--- config.mk ---
export PLATFORM = asap7
export DESIGN_NAME = tim_base_core
export DESIGN_NICKNAME = d
export VERILOG_FILES = /design/src/rtl/tim_base_core.sv
export SDC_FILE = /design/constraint.sdc
export NUM_CORES = 1
export LEC_CHECK = 0
export BUFFER_PORTS_ARGS = -buffer_cell BUFx4_ASAP7_75t_R
export CAP_MARGIN = 20
export CORE_AREA = 1.5 1.5 22.1 22.3
export CORNER = BC
export CTS_BUF_LIST = BUFx16f_ASAP7_75t_R
export CTS_CLUSTER_DIAMETER = 10
export DETAILED_ROUTE_END_ITERATION = 10
export DIE_AREA = 0 0 23.6 23.8
export GPL_TIMING_DRIVEN = 0
export PLACE_DENSITY = 0.53
export SYNTH_ARGS = -nofsm -noshare
export SYNTH_HDL_FRONTEND = slang
export SYNTH_SLANG_ARGS = --single-unit
--- constraint.sdc ---
# times in ps, capacitances in fF
create_clock -name clk -period 291 [get_ports clk]
set_input_delay 29.1 -clock clk [delete_from_list [all_inputs] [get_ports clk]]
set_output_delay 29.1 -clock clk [all_outputs]
set_load 1 [all_outputs]
--- src/rtl/tim_base_core.sv ---
// tim_base_core: timer engine behind the TIME_BASE CSR block.
// Runs a prescaler and an up/down main counter with auto-reload or one-shot
// behaviour. It also returns sticky status flags and 1-cycle tick/event pulses.
// Ports:
//   clk, rst                 clock, asynchronous active-high reset
//   en_in, ar_in, dir_in     enable, auto-reload, direction (1 = down)
//   ud_in                    a rising edge requests a load of load_in
//   div_in                   prescaler divide value (step every div_in+1 clocks)
//   per_in, load_in          terminal count and load value
//   cnt_out                  current count
//   of_out, op_out           sticky wrap / terminal-reached flags
//   err_out, ld_out          sticky load-rejected-or-bad-enable / load-accepted flags
//   tick_out, evt_out        1-cycle pulses on counter step / terminal event
module tim_base_core #(
  parameter int unsigned CNT_W = 32,
  parameter int unsigned PSC_W = 32
) (
  input  logic             clk,
  input  logic             rst,
  input  logic             en_in,
  input  logic             ar_in,
  input  logic             dir_in,
  input  logic             ud_in,
  input  logic [PSC_W-1:0] div_in,
  input  logic [CNT_W-1:0] per_in,
  input  logic [CNT_W-1:0] load_in,
  output logic [CNT_W-1:0] cnt_out,
  output logic             of_out,
  output logic             op_out,
  output logic             err_out,
  output logic             ld_out,
  output logic             tick_out,
  output logic             evt_out
);

  typedef enum logic [1:0] {
    ST_IDLE = 2'd0,
    ST_RUN  = 2'd1,
    ST_DONE = 2'd2
  } state_e;

  state_e           state_q, state_d;
  logic [CNT_W-1:0] cnt_q, cnt_d;
  logic [PSC_W-1:0] psc_q, psc_d;
  logic             of_q, of_d, op_q, op_d, err_q, err_d, ld_q, ld_d;
  logic             tick_q, tick_d, evt_q, evt_d;
  logic             ud_q, ud_d;
  logic             load_req_c, load_ok_c, psc_tick_c;

  // Next-state, counter, prescaler and flag logic.
  always_comb begin
    state_d    = state_q;
    cnt_d      = cnt_q;
    psc_d      = psc_q;
    of_d       = of_q;
    op_d       = op_q;
    err_d      = err_q;
    ld_d       = ld_q;
    tick_d     = 1'b0;
    evt_d      = 1'b0;
    ud_d       = ud_in;
    psc_tick_c = 1'b0;
    load_req_c = ud_in & ~ud_q;
    load_ok_c  = load_req_c && (load_in <= per_in);

    case (state_q)
      ST_IDLE: begin
        if (en_in) begin
          if (per_in != '0) begin
            state_d = ST_RUN;
            psc_d   = '0;
            of_d    = 1'b0;
            op_d    = 1'b0;
            err_d   = 1'b0;
            ld_d    = 1'b0;
          end else begin
            err_d = 1'b1;
          end
        end
      end
      ST_RUN: begin
        if (!en_in) begin
          state_d = ST_IDLE;
          psc_d   = '0;
        end else if (psc_q == div_in) begin
          psc_tick_c = 1'b1;
          psc_d      = '0;
        end else begin
          // Plain increment: if div_in was lowered below psc, this wraps round.
          psc_d = psc_q + PSC_W'(1);
        end
      end
      ST_DONE: begin
        if (!en_in) begin
          state_d = ST_IDLE;
          psc_d   = '0;
        end
      end
      default: state_d = ST_IDLE;
    endcase

    // Counter step; an accepted load in the same cycle suppresses it.
    if (psc_tick_c && !load_ok_c) begin
      tick_d = 1'b1;
      if (!dir_in) begin
        if (cnt_q >= per_in) begin
          evt_d = 1'b1;
          op_d  = 1'b1;
          if (ar_in) begin
            cnt_d = '0;
            of_d  = 1'b1;
          end else begin
            state_d = ST_DONE;
          end
        end else begin
          cnt_d = cnt_q + CNT_W'(1);
        end
      end else begin
        if (cnt_q == '0) begin
          evt_d = 1'b1;
          op_d  = 1'b1;
          if (ar_in) begin
            cnt_d = per_in;
            of_d  = 1'b1;
          end else begin
            state_d = ST_DONE;
          end
        end else begin
          cnt_d = cnt_q - CNT_W'(1);
        end
      end
    end

    // Load is applied last so its flag sets win over the enable-time clear.
    if (load_req_c) begin
      if (load_ok_c) begin
        cnt_d = load_in;
        psc_d = '0;
        ld_d  = 1'b1;
        if (state_q == ST_DONE && en_in) begin
          state_d = ST_RUN;
        end
      end else begin
        err_d = 1'b1;
      end
    end
  end

  // State and output registers.
  always_ff @(posedge clk or posedge rst) begin
    if (rst) begin
      state_q <= ST_IDLE;
      cnt_q   <= '0;
      psc_q   <= '0;
      of_q    <= 1'b0;
      op_q    <= 1'b0;
      err_q   <= 1'b0;
      ld_q    <= 1'b0;
      tick_q  <= 1'b0;
      evt_q   <= 1'b0;
      ud_q    <= 1'b0;
    end else begin
      state_q <= state_d;
      cnt_q   <= cnt_d;
      psc_q   <= psc_d;
      of_q    <= of_d;
      op_q    <= op_d;
      err_q   <= err_d;
      ld_q    <= ld_d;
      tick_q  <= tick_d;
      evt_q   <= evt_d;
      ud_q    <= ud_d;
    end
  end

  assign cnt_out  = cnt_q;
  assign of_out   = of_q;
  assign op_out   = op_q;
  assign err_out  = err_q;
  assign ld_out   = ld_q;
  assign tick_out = tick_q;
  assign evt_out  = evt_q;

endmodule

Yosys cells after proc, flatten, opt, wreduce, memory -nomap -nowiden
Cells that the tools add are included.
W data, S select, Z words.
{"block": "classes", "bitwise": 2, "n_eq_ne": 3, "magnitude_cmp": 2, "reduce_logical": 8, "muxes": 61, "add_sub_neg": 3}
{"op": "$mux W32", "count": 15}
{"op": "$pmux W32 S3", "count": 1}
{"op": "$add A32 B1 Y32 const B", "count": 2}
{"op": "$mux W1", "count": 33}
{"op": "$eq A32 B32 Y1", "count": 1}
{"op": "$ge A32 B32 Y1", "count": 1}
{"op": "$le A32 B32 Y1", "count": 1}
{"op": "$logic_not A32 Y1", "count": 1}
{"op": "$reduce_bool A32 Y1", "count": 1}
{"op": "$sub A32 B1 Y32 const B", "count": 1}
{"op": "$mux W2", "count": 11}
{"op": "$pmux W2 S2", "count": 1}
{"op": "$logic_and A1 B1 Y1", "count": 3}
{"op": "$eq A2 B1 Y1 const B", "count": 1}
{"op": "$eq A2 B2 Y1 const B", "count": 1}
{"op": "$logic_not A2 Y1", "count": 1}
{"op": "$reduce_or A2 Y1", "count": 1}
{"op": "$and A1 B1 Y1", "count": 1}
{"op": "$logic_not A1 Y1", "count": 1}
{"op": "$not A1 Y1", "count": 1}
{"block": "word_totals", "wordCells": 89, "in_bits": 102, "reg_bits": 73}

Logic depth before layout (Yosys ltp)
Gate-level depths: netlist (run 1).
{"block": "depth", "word_depth": 11, "depth_mapped": 11, "depth_no_buf": 9}

Worst setup path before layout (run 1)
OpenSTA, ideal clock, no wires.
{"block": "synth_path", "path_kind": "reg2reg", "start": "reg psc_q[1]", "end": "reg psc_q[31]", "path_buffers": 1, "path_slack_ps": -36.7, "stages_incl_launch_ff": 11, "required_ps": 275.7, "t_arrival_ps": 312.5, "path_cell_list": "DFFASRHQNx1 BUFx6f OR3x1 OR5x1 OR4x1 OR5x1 OR4x1 OR2x2 OR2x2 OR3x1 AOI21x1"}
{"block": "synth_via", "elab_chain_cells": 6, "elab_cells_between_ends": 7, "classes_between": "add/sub (1); eq/ne (1); mux (5)"}
{"item": "from (decl)", "line_no": "44", "rtl": "logic [PSC_W-1:0] psc_q, psc_d;"}
{"item": "from (signal assigned)", "line_no": "165", "rtl": "psc_q <= psc_d;"}
{"item": "$add A32 B1 Y32 / $eq A32 B32 Y1 (equally long branches)", "line_no": "90, 85"}
{"item": "$mux W32 *", "line_no": "85", "rtl": "end else if (psc_q == div_in) begin"}
{"item": "$mux W32 *", "line_no": "82", "rtl": "if (!en_in) begin"}
{"item": "$pmux W32 S3 *", "line_no": "66", "rtl": "case (state_q)"}
{"item": "$mux W32", "line_no": "136", "rtl": "if (load_ok_c) begin"}
{"item": "$mux W32 *", "line_no": "135", "rtl": "if (load_req_c) begin"}
{"item": "net psc_d[31]", "line_no": "44"}
The timed path passes the listed nets; every way through them passes the cells marked *.

Worst setup path after layout (run 1)
{"block": "layout_path", "start": "reg cnt_q[2], in the netlist cnt_out[2]", "end": "reg cnt_q[15], in the netlist cnt_out[15]"}
{"block": "layout_via", "elab_chain_cells": 6, "elab_cells_between_ends": 10, "classes_between": "add/sub (2); order compare (1); mux (6); reduce/logical (1)"}
{"item": "from (decl)", "line_no": "43", "rtl": "logic [CNT_W-1:0] cnt_q, cnt_d;"}
{"item": "from (signal assigned)", "line_no": "164", "rtl": "cnt_q <= cnt_d;"}
{"item": "$add A32 B1 Y32 (tied with other cells)", "line_no": "116", "rtl": "cnt_d = cnt_q + CNT_W'(1);"}
{"item": "$mux W32, on equally long branches", "line_no": "106, 119"}
{"item": "$mux W32 *", "line_no": "105", "rtl": "if (!dir_in) begin"}
{"item": "$mux W32 *", "line_no": "103", "rtl": "if (psc_tick_c && !load_ok_c) begin"}
{"item": "$mux W32", "line_no": "136"}
{"item": "$mux W32 *", "line_no": "135"}
Every way passes the cells marked *; elsewhere a longest branch is shown, timed or not.

==> results.cfg, run 1 <==
[status]
status = complete, but fails checks
violated_checks = negative setup slack

[setup_path]
critical_path_peak_fanout = 6
timing.critical_path.from_type = register
timing_worst_setup_path_type = register to register
arrival_time_of_the_worst_setup_path_ps = 339
crit_required_ps = 326
crit_slowest_cell = DFFASRHQNx1_ASAP7_75t_R
timing.critical_path.slowest_cell_delay_ps = 38
path_cells = BUFx3, XNOR2x2, OR5x1, OA211x2, OA21x2, OA22x2, AO32x1, BUFx3, OA211x2, OR3x1, AO21x1
critical_path.endpoint_type = register

[grt]
gr-usage-all-layers_pct = 8.98
grt_first_pass_wirelength_um = 6260
maximum_number_of_pins_on_one_net_before_global_route_repair = 39
grt-ovfl-total = 0
first_global_vias = 10600

[pwr]
p_switching_uw = 708
max-vdd-ir-drop_v = 0.00426
netSwitchingFraction_pct = 37.2
post-layout-total-power_uw = 1900
leakage_uw = 0.105
pwr-share-comb_pct = 56.3
power.clock.fraction_pct = 26.3
p_int_uw = 1200
power.sequential.fraction_pct = 17.4
total_power_density_per_cell_area_nw_per_um2 = 11600

[layout]
insertedDiodeCount = 0
fill_cell_count = 2182
utilization_pct = 39.0
final_net_count = 1458
post_route_cells_drive_above_1_share_pct = 45.5
stdcell_count = 1513
flow.area_growth_from_synthesis_pct = 30.8

[logic_synthesis]
yosys_warning_count = 1
synth.lib_cells_used.distinct = 39
synth_simple_gate_area_share_pct = 26.3
synth_compound_area_share_pct = 29.3
ys_seq_area_share_pct = 22.0
commonest_register_cell_after_synthesis = DFFASRHQNx1_ASAP7_75t_R
syn_inst = 1047
yosys.area_share.adder_pct = 0.939
post_synth_main_area_contributors = DFFASRHQNx1_ASAP7_75t_R, AO21x1_ASAP7_75t_R, XNOR2x2_ASAP7_75t_R, XOR2x2_ASAP7_75t_R, AND3x1_ASAP7_75t_R
mappedNetlistArea_um2 = 126
synth.largest_area_cell = DFFASRHQNx1_ASAP7_75t_R
syn_area_per_cell_um2 = 0.120
synth_async_reset_ratio_pct = 100
synth_seq_cells = 73
yosys.area_share.xor_xnor_pct = 12.9
post-synth-top-area-fraction_pct = 22.0
dominant_combinational_cell_family_by_area_after_synthesis = compound AO/OA/AOI/OAI gates

[floorplanning]
chipHeight_um = 23.8
floorplan.io_pins = 140
coreArea_um2 = 422
floorplan.rows = 76
initial_utilization_pct = 29.8
dieWidth_um = 23.6
dieArea_um2 = 562

[sta]
clock_skew_ps = 5.93
final.period_utilization_pct = 105
finalWorstPathRequiredPeriod_ps = 305
remaining_max_slew_budget_at_the_tightest_pin_pct = 59.7
setup_ws_ps = -13.9
fin_hold_viols = 0
worst_hold_slack_ps = 4.11
rsz0062_at_grt = yes
highest_achievable_clock_rate_mhz = 3280
timing_max_transition_violations_final = 0
slew_of_the_pin_with_the_lowest_slew_margin_ps = 129
setup-violations-final = 26

[placement]
routabilityCongestion = 0.586
place.port_buffers = 132
detailedPlacementHpwl_um = 3270
placed_cells = 1404

[clock_tree]
clockBufferDepth = 2
clock_tree_from_tritoncts = built
clk_latency_ps = 43
cts_made_buffers = 9
cts-htree-levels = 3
clock-sinks = 73
clockRootBuffer = BUFx16f_ASAP7_75t_R
worst_setup_hold_path_clk_slew_ps = 13

[route]
detailed_router_s_first_iteration_violation_count = 167
post-route-drc-count = 0
route.final.wire_length_um = 4320
drt.antenna.violating_nets = 0
routed-via-count = 11900
route.detailed.wl_per_inst_um = 2.85
drt-vias-per-instance = 7.86
drt_pre_antenna_iters = 4

[hold_path]
hp-class = input port to register

[run]
max-cap-violations = 0
Yosys cell counts (11+ instances only):
master	count
DFFASRHQNx1_ASAP7_75t_R	73
AOI21x1_ASAP7_75t_R	36
OA211x2_ASAP7_75t_R	39
OR3x1_ASAP7_75t_R	58
NOR2x1_ASAP7_75t_R	26
AO21x1_ASAP7_75t_R	104
OR5x1_ASAP7_75t_R	13
OAI21x1_ASAP7_75t_R	20
INVx1_ASAP7_75t_R	113
OR4x1_ASAP7_75t_R	22
OR2x2_ASAP7_75t_R	25
XOR2x2_ASAP7_75t_R	47
AO22x1_ASAP7_75t_R	42
AND5x1_ASAP7_75t_R	21
NAND2x1_ASAP7_75t_R	31
AND3x1_ASAP7_75t_R	68
AND4x1_ASAP7_75t_R	37
AND2x2_ASAP7_75t_R	45
AO221x1_ASAP7_75t_R	11
XNOR2x2_ASAP7_75t_R	54
BUFx2_ASAP7_75t_R	75
OA21x2_ASAP7_75t_R	28
layer usage:
layer / wire (um) / track usage [%] / vias up
M1: - / - / 4339
M2: 1600 / 19.7 / 6664
M3: 2140 / 18.9 / 777
M4: 411 / 2.62 / 116
M5: 159 / 2.27 / 0
M6: 0 / 0 / 0
M7: 0 / 0 / -
worst max-delay path, delay by kind of cell (launching register included):
family,cells,cell delay (ps)
flip-flops,1,38
buffers and inverters,2,40
AND/OR/NAND/NOR,2,49
XOR/XNOR,1,25
AO/OA/AOI/OAI,6,144
timing repair:
item / in CTS / in global routing
endpoints found under the setup margin: 51 / 39
gates resized for setup: 73 / 29
gates cloned: 2 / 2
endpoints found under the hold margin: 1 / 0
pin swaps: 50 / 44
setup buffers: 64 / 30
hold buffers: 1 / 0
cells by family after synthesis:
group / after synthesis
buffers and inverters: 191
adders and majority gates: 9
AOI/OAI and AO/OA: 320
xor gates and xnor gates: 101
and+or+nand+nor: 352
other: 1
DFF: 73
stage by stage:
stage	setup slack (ps)	cell area, um^2	TNS (ps)
5_1_grt	-19.3	165	-378
3_5_place_dp	-53.7	148	-2790
2_1_floorplan	-35.2	130	-115
4_1_cts	-12.3	161	-147
3_3_place_gp	-53.8	147	-2730
6_report	-13.9	165	-182
registers in the layout (all words and copies together) (netlist names):
signal	cells
op_out	1
err_out	1
of_out	1
state_q	2
psc_q	32
ld_out	1
ud_q	1
cnt_out	32
tick_out	1
evt_out	1
placed cells by master, fill, tap and decap left out, types with 6 or more instances in the layout:
cell,instances
AO221x1_ASAP7_75t_R,11
OR4x1_ASAP7_75t_R,22
DFFASRHQNx1_ASAP7_75t_R,73
BUFx3_ASAP7_75t_R,97
INVx1_ASAP7_75t_R,108
MAJx2_ASAP7_75t_R,9
TIEHIx1_ASAP7_75t_R,73
AND2x4_ASAP7_75t_R,6
AO21x1_ASAP7_75t_R,103
BUFx4_ASAP7_75t_R,132
AOI21x1_ASAP7_75t_R,36
NOR2x1_ASAP7_75t_R,22
BUFx16f_ASAP7_75t_R,10
AND2x2_ASAP7_75t_R,39
OR3x1_ASAP7_75t_R,56
XNOR2x2_ASAP7_75t_R,54
BUFx6f_ASAP7_75t_R,30
INVx2_ASAP7_75t_R,7
OR5x1_ASAP7_75t_R,13
AO22x1_ASAP7_75t_R,39
AND5x1_ASAP7_75t_R,16
OA211x2_ASAP7_75t_R,39
OAI21x1_ASAP7_75t_R,20
OA21x2_ASAP7_75t_R,28
XOR2x2_ASAP7_75t_R,47
AOI211x1_ASAP7_75t_R,8
OR2x2_ASAP7_75t_R,23
NAND2x1_ASAP7_75t_R,26
AO32x1_ASAP7_75t_R,9
AND4x1_ASAP7_75t_R,31
AND3x1_ASAP7_75t_R,61
AND4x2_ASAP7_75t_R,6
BUFx2_ASAP7_75t_R,41
power by group through the flow:
stage               Combinational (uW)  Sequential (uW)  Clock (uW)
floorplan                          700              331           0
global placement                   924              333           0
detailed placement                 927              331           0
CTS                               1040              330         504
global route                      1110              334         518
finish                            1070              332         501
layout make-up:
class	instances	area, um^2	share of cell area (%)
Multi-Input combinational cell	783	90.3	54.8
Buffer	73	6.72	4.08
Clock inverter	7	1.25	0.762
Clock buffer	9	2.89	1.75
Timing Repair Buffer	230	23.2	14.1
Tie cell	73	3.19	1.94
Sequential cell	73	27.7	16.8
Inverter	113	5.02	3.05
Tap cell	152	4.43	2.69
final timing paths:
check,startpoint,to,slack [ps],cells past startpoint
min in group asynchronous,rst,evt_out$_DFF_PP0_,19,2
max in group asynchronous,rst,cnt_out[25]$_DFF_PP0_,194,3
worst max register to register,cnt_out[2]$_DFF_PP0_,cnt_out[15]$_DFF_PP0_,-14,11
worst min register to register,psc_q[21]$_DFF_PP0_,psc_q[21]$_DFF_PP0_,47,1
worst min-delay path,ud_in,ud_q$_DFF_PP0_,4,2
worst max-delay path,cnt_out[2]$_DFF_PP0_,cnt_out[15]$_DFF_PP0_,-14,11
Note: power is estimated with default switching activity, not from simulation.
==> run 2: changes to the inputs <==
Settings changed: ABC_AREA from default to 1, CORE_AREA 1.5 1.5 22.1 22.3 to 1.5 1.5 24.6 24.8, DIE_AREA 0 0 23.6 23.8 to 0 0 26.1 26.3, PLACE_DENSITY 0.53 to 0.52.
==> run 2 against run 1 <==
Net effect: the run still ends with negative setup slack unresolved; cell count grew 22%; power grew 24%; global-route usage shrank 0.61 points; combinational power grew 41%; synthesized cell count grew 29%; largest cell class unchanged; largest power group unchanged.
==> results.cfg, run 2 <==
[status]
status = complete, but fails checks
violated_checks = negative setup slack

[pwr]
max-vdd-ir-drop_v = 0.00471
power.clock.fraction_pct = 21.8
leakage_uw = 0.129
pwr-share-comb_pct = 63.9
power.sequential.fraction_pct = 14.4
p_switching_uw = 1020
netSwitchingFraction_pct = 43.0
total_power_density_per_cell_area_nw_per_um2 = 12000
p_int_uw = 1350

[floorplanning]
dieArea_um2 = 686
floorplan.rows = 85
initial_utilization_pct = 29.7
floorplan.io_pins = 140
coreArea_um2 = 529
dieWidth_um = 26.1
chipHeight_um = 26.3

[sta]
fin_hold_viols = 0
clock_skew_ps = 5.58
remaining_max_slew_budget_at_the_tightest_pin_pct = 69.7
rsz0062_at_grt = yes
final.period_utilization_pct = 101
worst_hold_slack_ps = 12.6
slew_of_the_pin_with_the_lowest_slew_margin_ps = 97.1
finalSetupTns_ps = -4.59
setup_ws_ps = -2.43
finalWorstPathRequiredPeriod_ps = 293
timing_max_transition_violations_final = 0
setup-violations-final = 4
highest_achievable_clock_rate_mhz = 3410

[placement]
routabilityCongestion = 0.596
place.port_buffers = 124
pre_cts_slack_ps = -34.1
detailedPlacementHpwl_um = 3790

[setup_path]
critical_path.endpoint_type = register
arrival_time_of_the_worst_setup_path_ps = 317
r2r_end = cnt_out[28]$_DFF_PP0_
worst_r2r_path_depth = 16
critical_path_peak_fanout = 7
reg2reg_from = cnt_out[18]$_DFF_PP0_
timing.critical_path.from_type = register
timing_worst_setup_path_type = register to register
crit_required_ps = 315
reg2reg_setup_slack_ps = -2

[logic_synthesis]
mappedNetlistArea_um2 = 157
syn_area_per_cell_um2 = 0.116
yosys.cell_count.top_type = NAND2x1_ASAP7_75t_R
syn_inst = 1351
ys_seq_area_share_pct = 17.6
commonest_register_cell_after_synthesis = DFFASRHQNx1_ASAP7_75t_R
yosys_warning_count = 1
synth_seq_cells = 73
synth_top_cells_by_count = NAND2x1_ASAP7_75t_R, INVx1_ASAP7_75t_R, NOR2x1_ASAP7_75t_R
post_synth_main_area_contributors = DFFASRHQNx1_ASAP7_75t_R, NAND2x1_ASAP7_75t_R, XOR2x2_ASAP7_75t_R, OAI21x1_ASAP7_75t_R, NOR2x1_ASAP7_75t_R
post-synth-top-area-fraction_pct = 17.6
synth_async_reset_ratio_pct = 100
synth.largest_area_cell = DFFASRHQNx1_ASAP7_75t_R
synth.lib_cells_used.distinct = 44

[route]
drt.antenna.violating_nets = 0
drt_pre_antenna_iters = 4
post-route-drc-count = 0
drt-vias-per-instance = 7.06
routed-via-count = 13000
detailed_router_s_first_iteration_violation_count = 176
route.detailed.wl_per_inst_um = 2.66
route.final.wire_length_um = 4900

[grt]
grt-ovfl-total = 0
maximum_number_of_pins_on_one_net_before_global_route_repair = 34
gr-usage-all-layers_pct = 8.37
first_global_vias = 11700
grt_first_pass_wirelength_um = 6990

[layout]
post_route_cells_drive_above_1_share_pct = 41.6
most-common-layout-cells = NAND2x1_ASAP7_75t_R, INVx1_ASAP7_75t_R, BUFx4_ASAP7_75t_R
final_net_count = 1771
mostFrequentLayoutCell = NAND2x1_ASAP7_75t_R
insertedDiodeCount = 0
flow.area_growth_from_synthesis_pct = 25.4

[clock_tree]
clock_tree_from_tritoncts = built
cts-htree-levels = 3
worst_setup_hold_path_clk_slew_ps = 11
clk_latency_ps = 42
clockRootBuffer = BUFx16f_ASAP7_75t_R
clockBufferDepth = 2
cts_made_buffers = 9
clock-sinks = 73

[hold_path]
hp-class = input port to async pin

[run]
max-cap-violations = 0
run 2: cell count changes after synthesis, moves of 41 or more:
cell / change
AO21x1_ASAP7_75t_R: -53
AOI21x1_ASAP7_75t_R: +50
XOR2x2_ASAP7_75t_R: +45
OAI21x1_ASAP7_75t_R: +73
NAND2x1_ASAP7_75t_R: +155
OR3x1_ASAP7_75t_R: -41
NOR2x1_ASAP7_75t_R: +94
run 2: metrics by stage:
step	total power [uW]	utilization [%]	instances	cell area, um^2
floorplan	1370	-	1423	161
finish	2370	37.3	1844	197
global placement	1620	33.7	1717	178
CTS	2240	35.8	1788	189
detailed placement	1620	33.8	1719	179
global route	2440	37.3	1844	197
run 2: cell type report:
type | count | area, um^2
tap | 170 | 4.96
tie | 73 | 3.19
fill | 2740 | 332
buffer | 84 | 9.35
clock buffer | 9 | 2.89
multi-input combinational | 1019 | 116
timing repair buffer | 235 | 24.2
sequential | 73 | 27.7
clock inverter | 7 | 1.14
inverter | 174 | 8.27
run 2: routing by layer:
layer | part of all wire (%) | track usage [%] | wire length (um) | up-vias
M1 | - | - | - | 4904
M2 | 38 | 18.5 | 1850 | 7303
M3 | 50 | 17.5 | 2460 | 689
M4 | 8.4 | 2.22 | 412 | 124
M5 | 3.6 | 2.23 | 177 | 2
M6 | 0 | 0 | 0 | 0
M7 | 0 | 0 | 0 | -
run 2: critical path: stages (launching register included):
cell                     delay [ps]
DFFASRHQNx1_ASAP7_75t_R          42
BUFx6f_ASAP7_75t_R               18
NAND2x1_ASAP7_75t_R              10
NOR2x1_ASAP7_75t_R               11
NAND2x1_ASAP7_75t_R              17
NOR2x2_ASAP7_75t_R               15
BUFx6f_ASAP7_75t_R               15
NAND3x2_ASAP7_75t_R              11
NOR3x2_ASAP7_75t_R               15
NAND3x2_ASAP7_75t_R              20
NOR2x2_ASAP7_75t_R               13
NAND2x2_ASAP7_75t_R              20
NOR2x2_ASAP7_75t_R               10
AOI21x1_ASAP7_75t_R              12
BUFx6f_ASAP7_75t_R               19
OAI21x1_ASAP7_75t_R              14
NAND2x2_ASAP7_75t_R               9
run 2: power groups by stage:
stage | clock [uW] | sequential (uW) | combinational, uW
2_1_floorplan | 0 | 341 | 1030
3_3_place_gp | 0 | 344 | 1270
3_5_place_dp | 0 | 343 | 1280
4_1_cts | 522 | 340 | 1380
5_1_grt | 533 | 342 | 1570
6_report | 516 | 340 | 1510
run 2: logic make-up (layout without fill, tap and decap cells):
group	count (synthesis)	in the layout	share of synthesized area [%]
simple gates	587	587	37.3
compound gates	291	291	21.2
buf+inv	258	509	9.86
xor+xnor	119	119	12.1
flops	73	73	17.6
fa+ha+maj	22	22	1.83
other cells	1	73	0.0278
run 2: worst max-delay path by stage:
| stage | startpoint | depth (start not counted) | to |
|---|---|---|---|
| 2_1_floorplan | cnt_out[2]$_DFF_PP0_ | 14 | cnt_out[28]$_DFF_PP0_ |
| 3_3_place_gp | per_in[26] | 16 | cnt_out[28]$_DFF_PP0_ |
| 3_5_place_dp | cnt_out[2]$_DFF_PP0_ | 14 | cnt_out[28]$_DFF_PP0_ |
| 4_1_cts | cnt_out[14]$_DFF_PP0_ | 16 | cnt_out[19]$_DFF_PP0_ |
| 5_1_grt | cnt_out[18]$_DFF_PP0_ | 16 | cnt_out[28]$_DFF_PP0_ |
| 6_report | cnt_out[18]$_DFF_PP0_ | 16 | cnt_out[28]$_DFF_PP0_ |
run 2: what timing repair did:
action                     in CTS  in global routing
hold endpoints to repair        8                  0
setup buffers                  47                 51
resized for setup              47                 75
hold buffers                    3                  0
setup endpoints to repair      43                 49
pin swaps                      16                 34
gates cloned                    3                  5
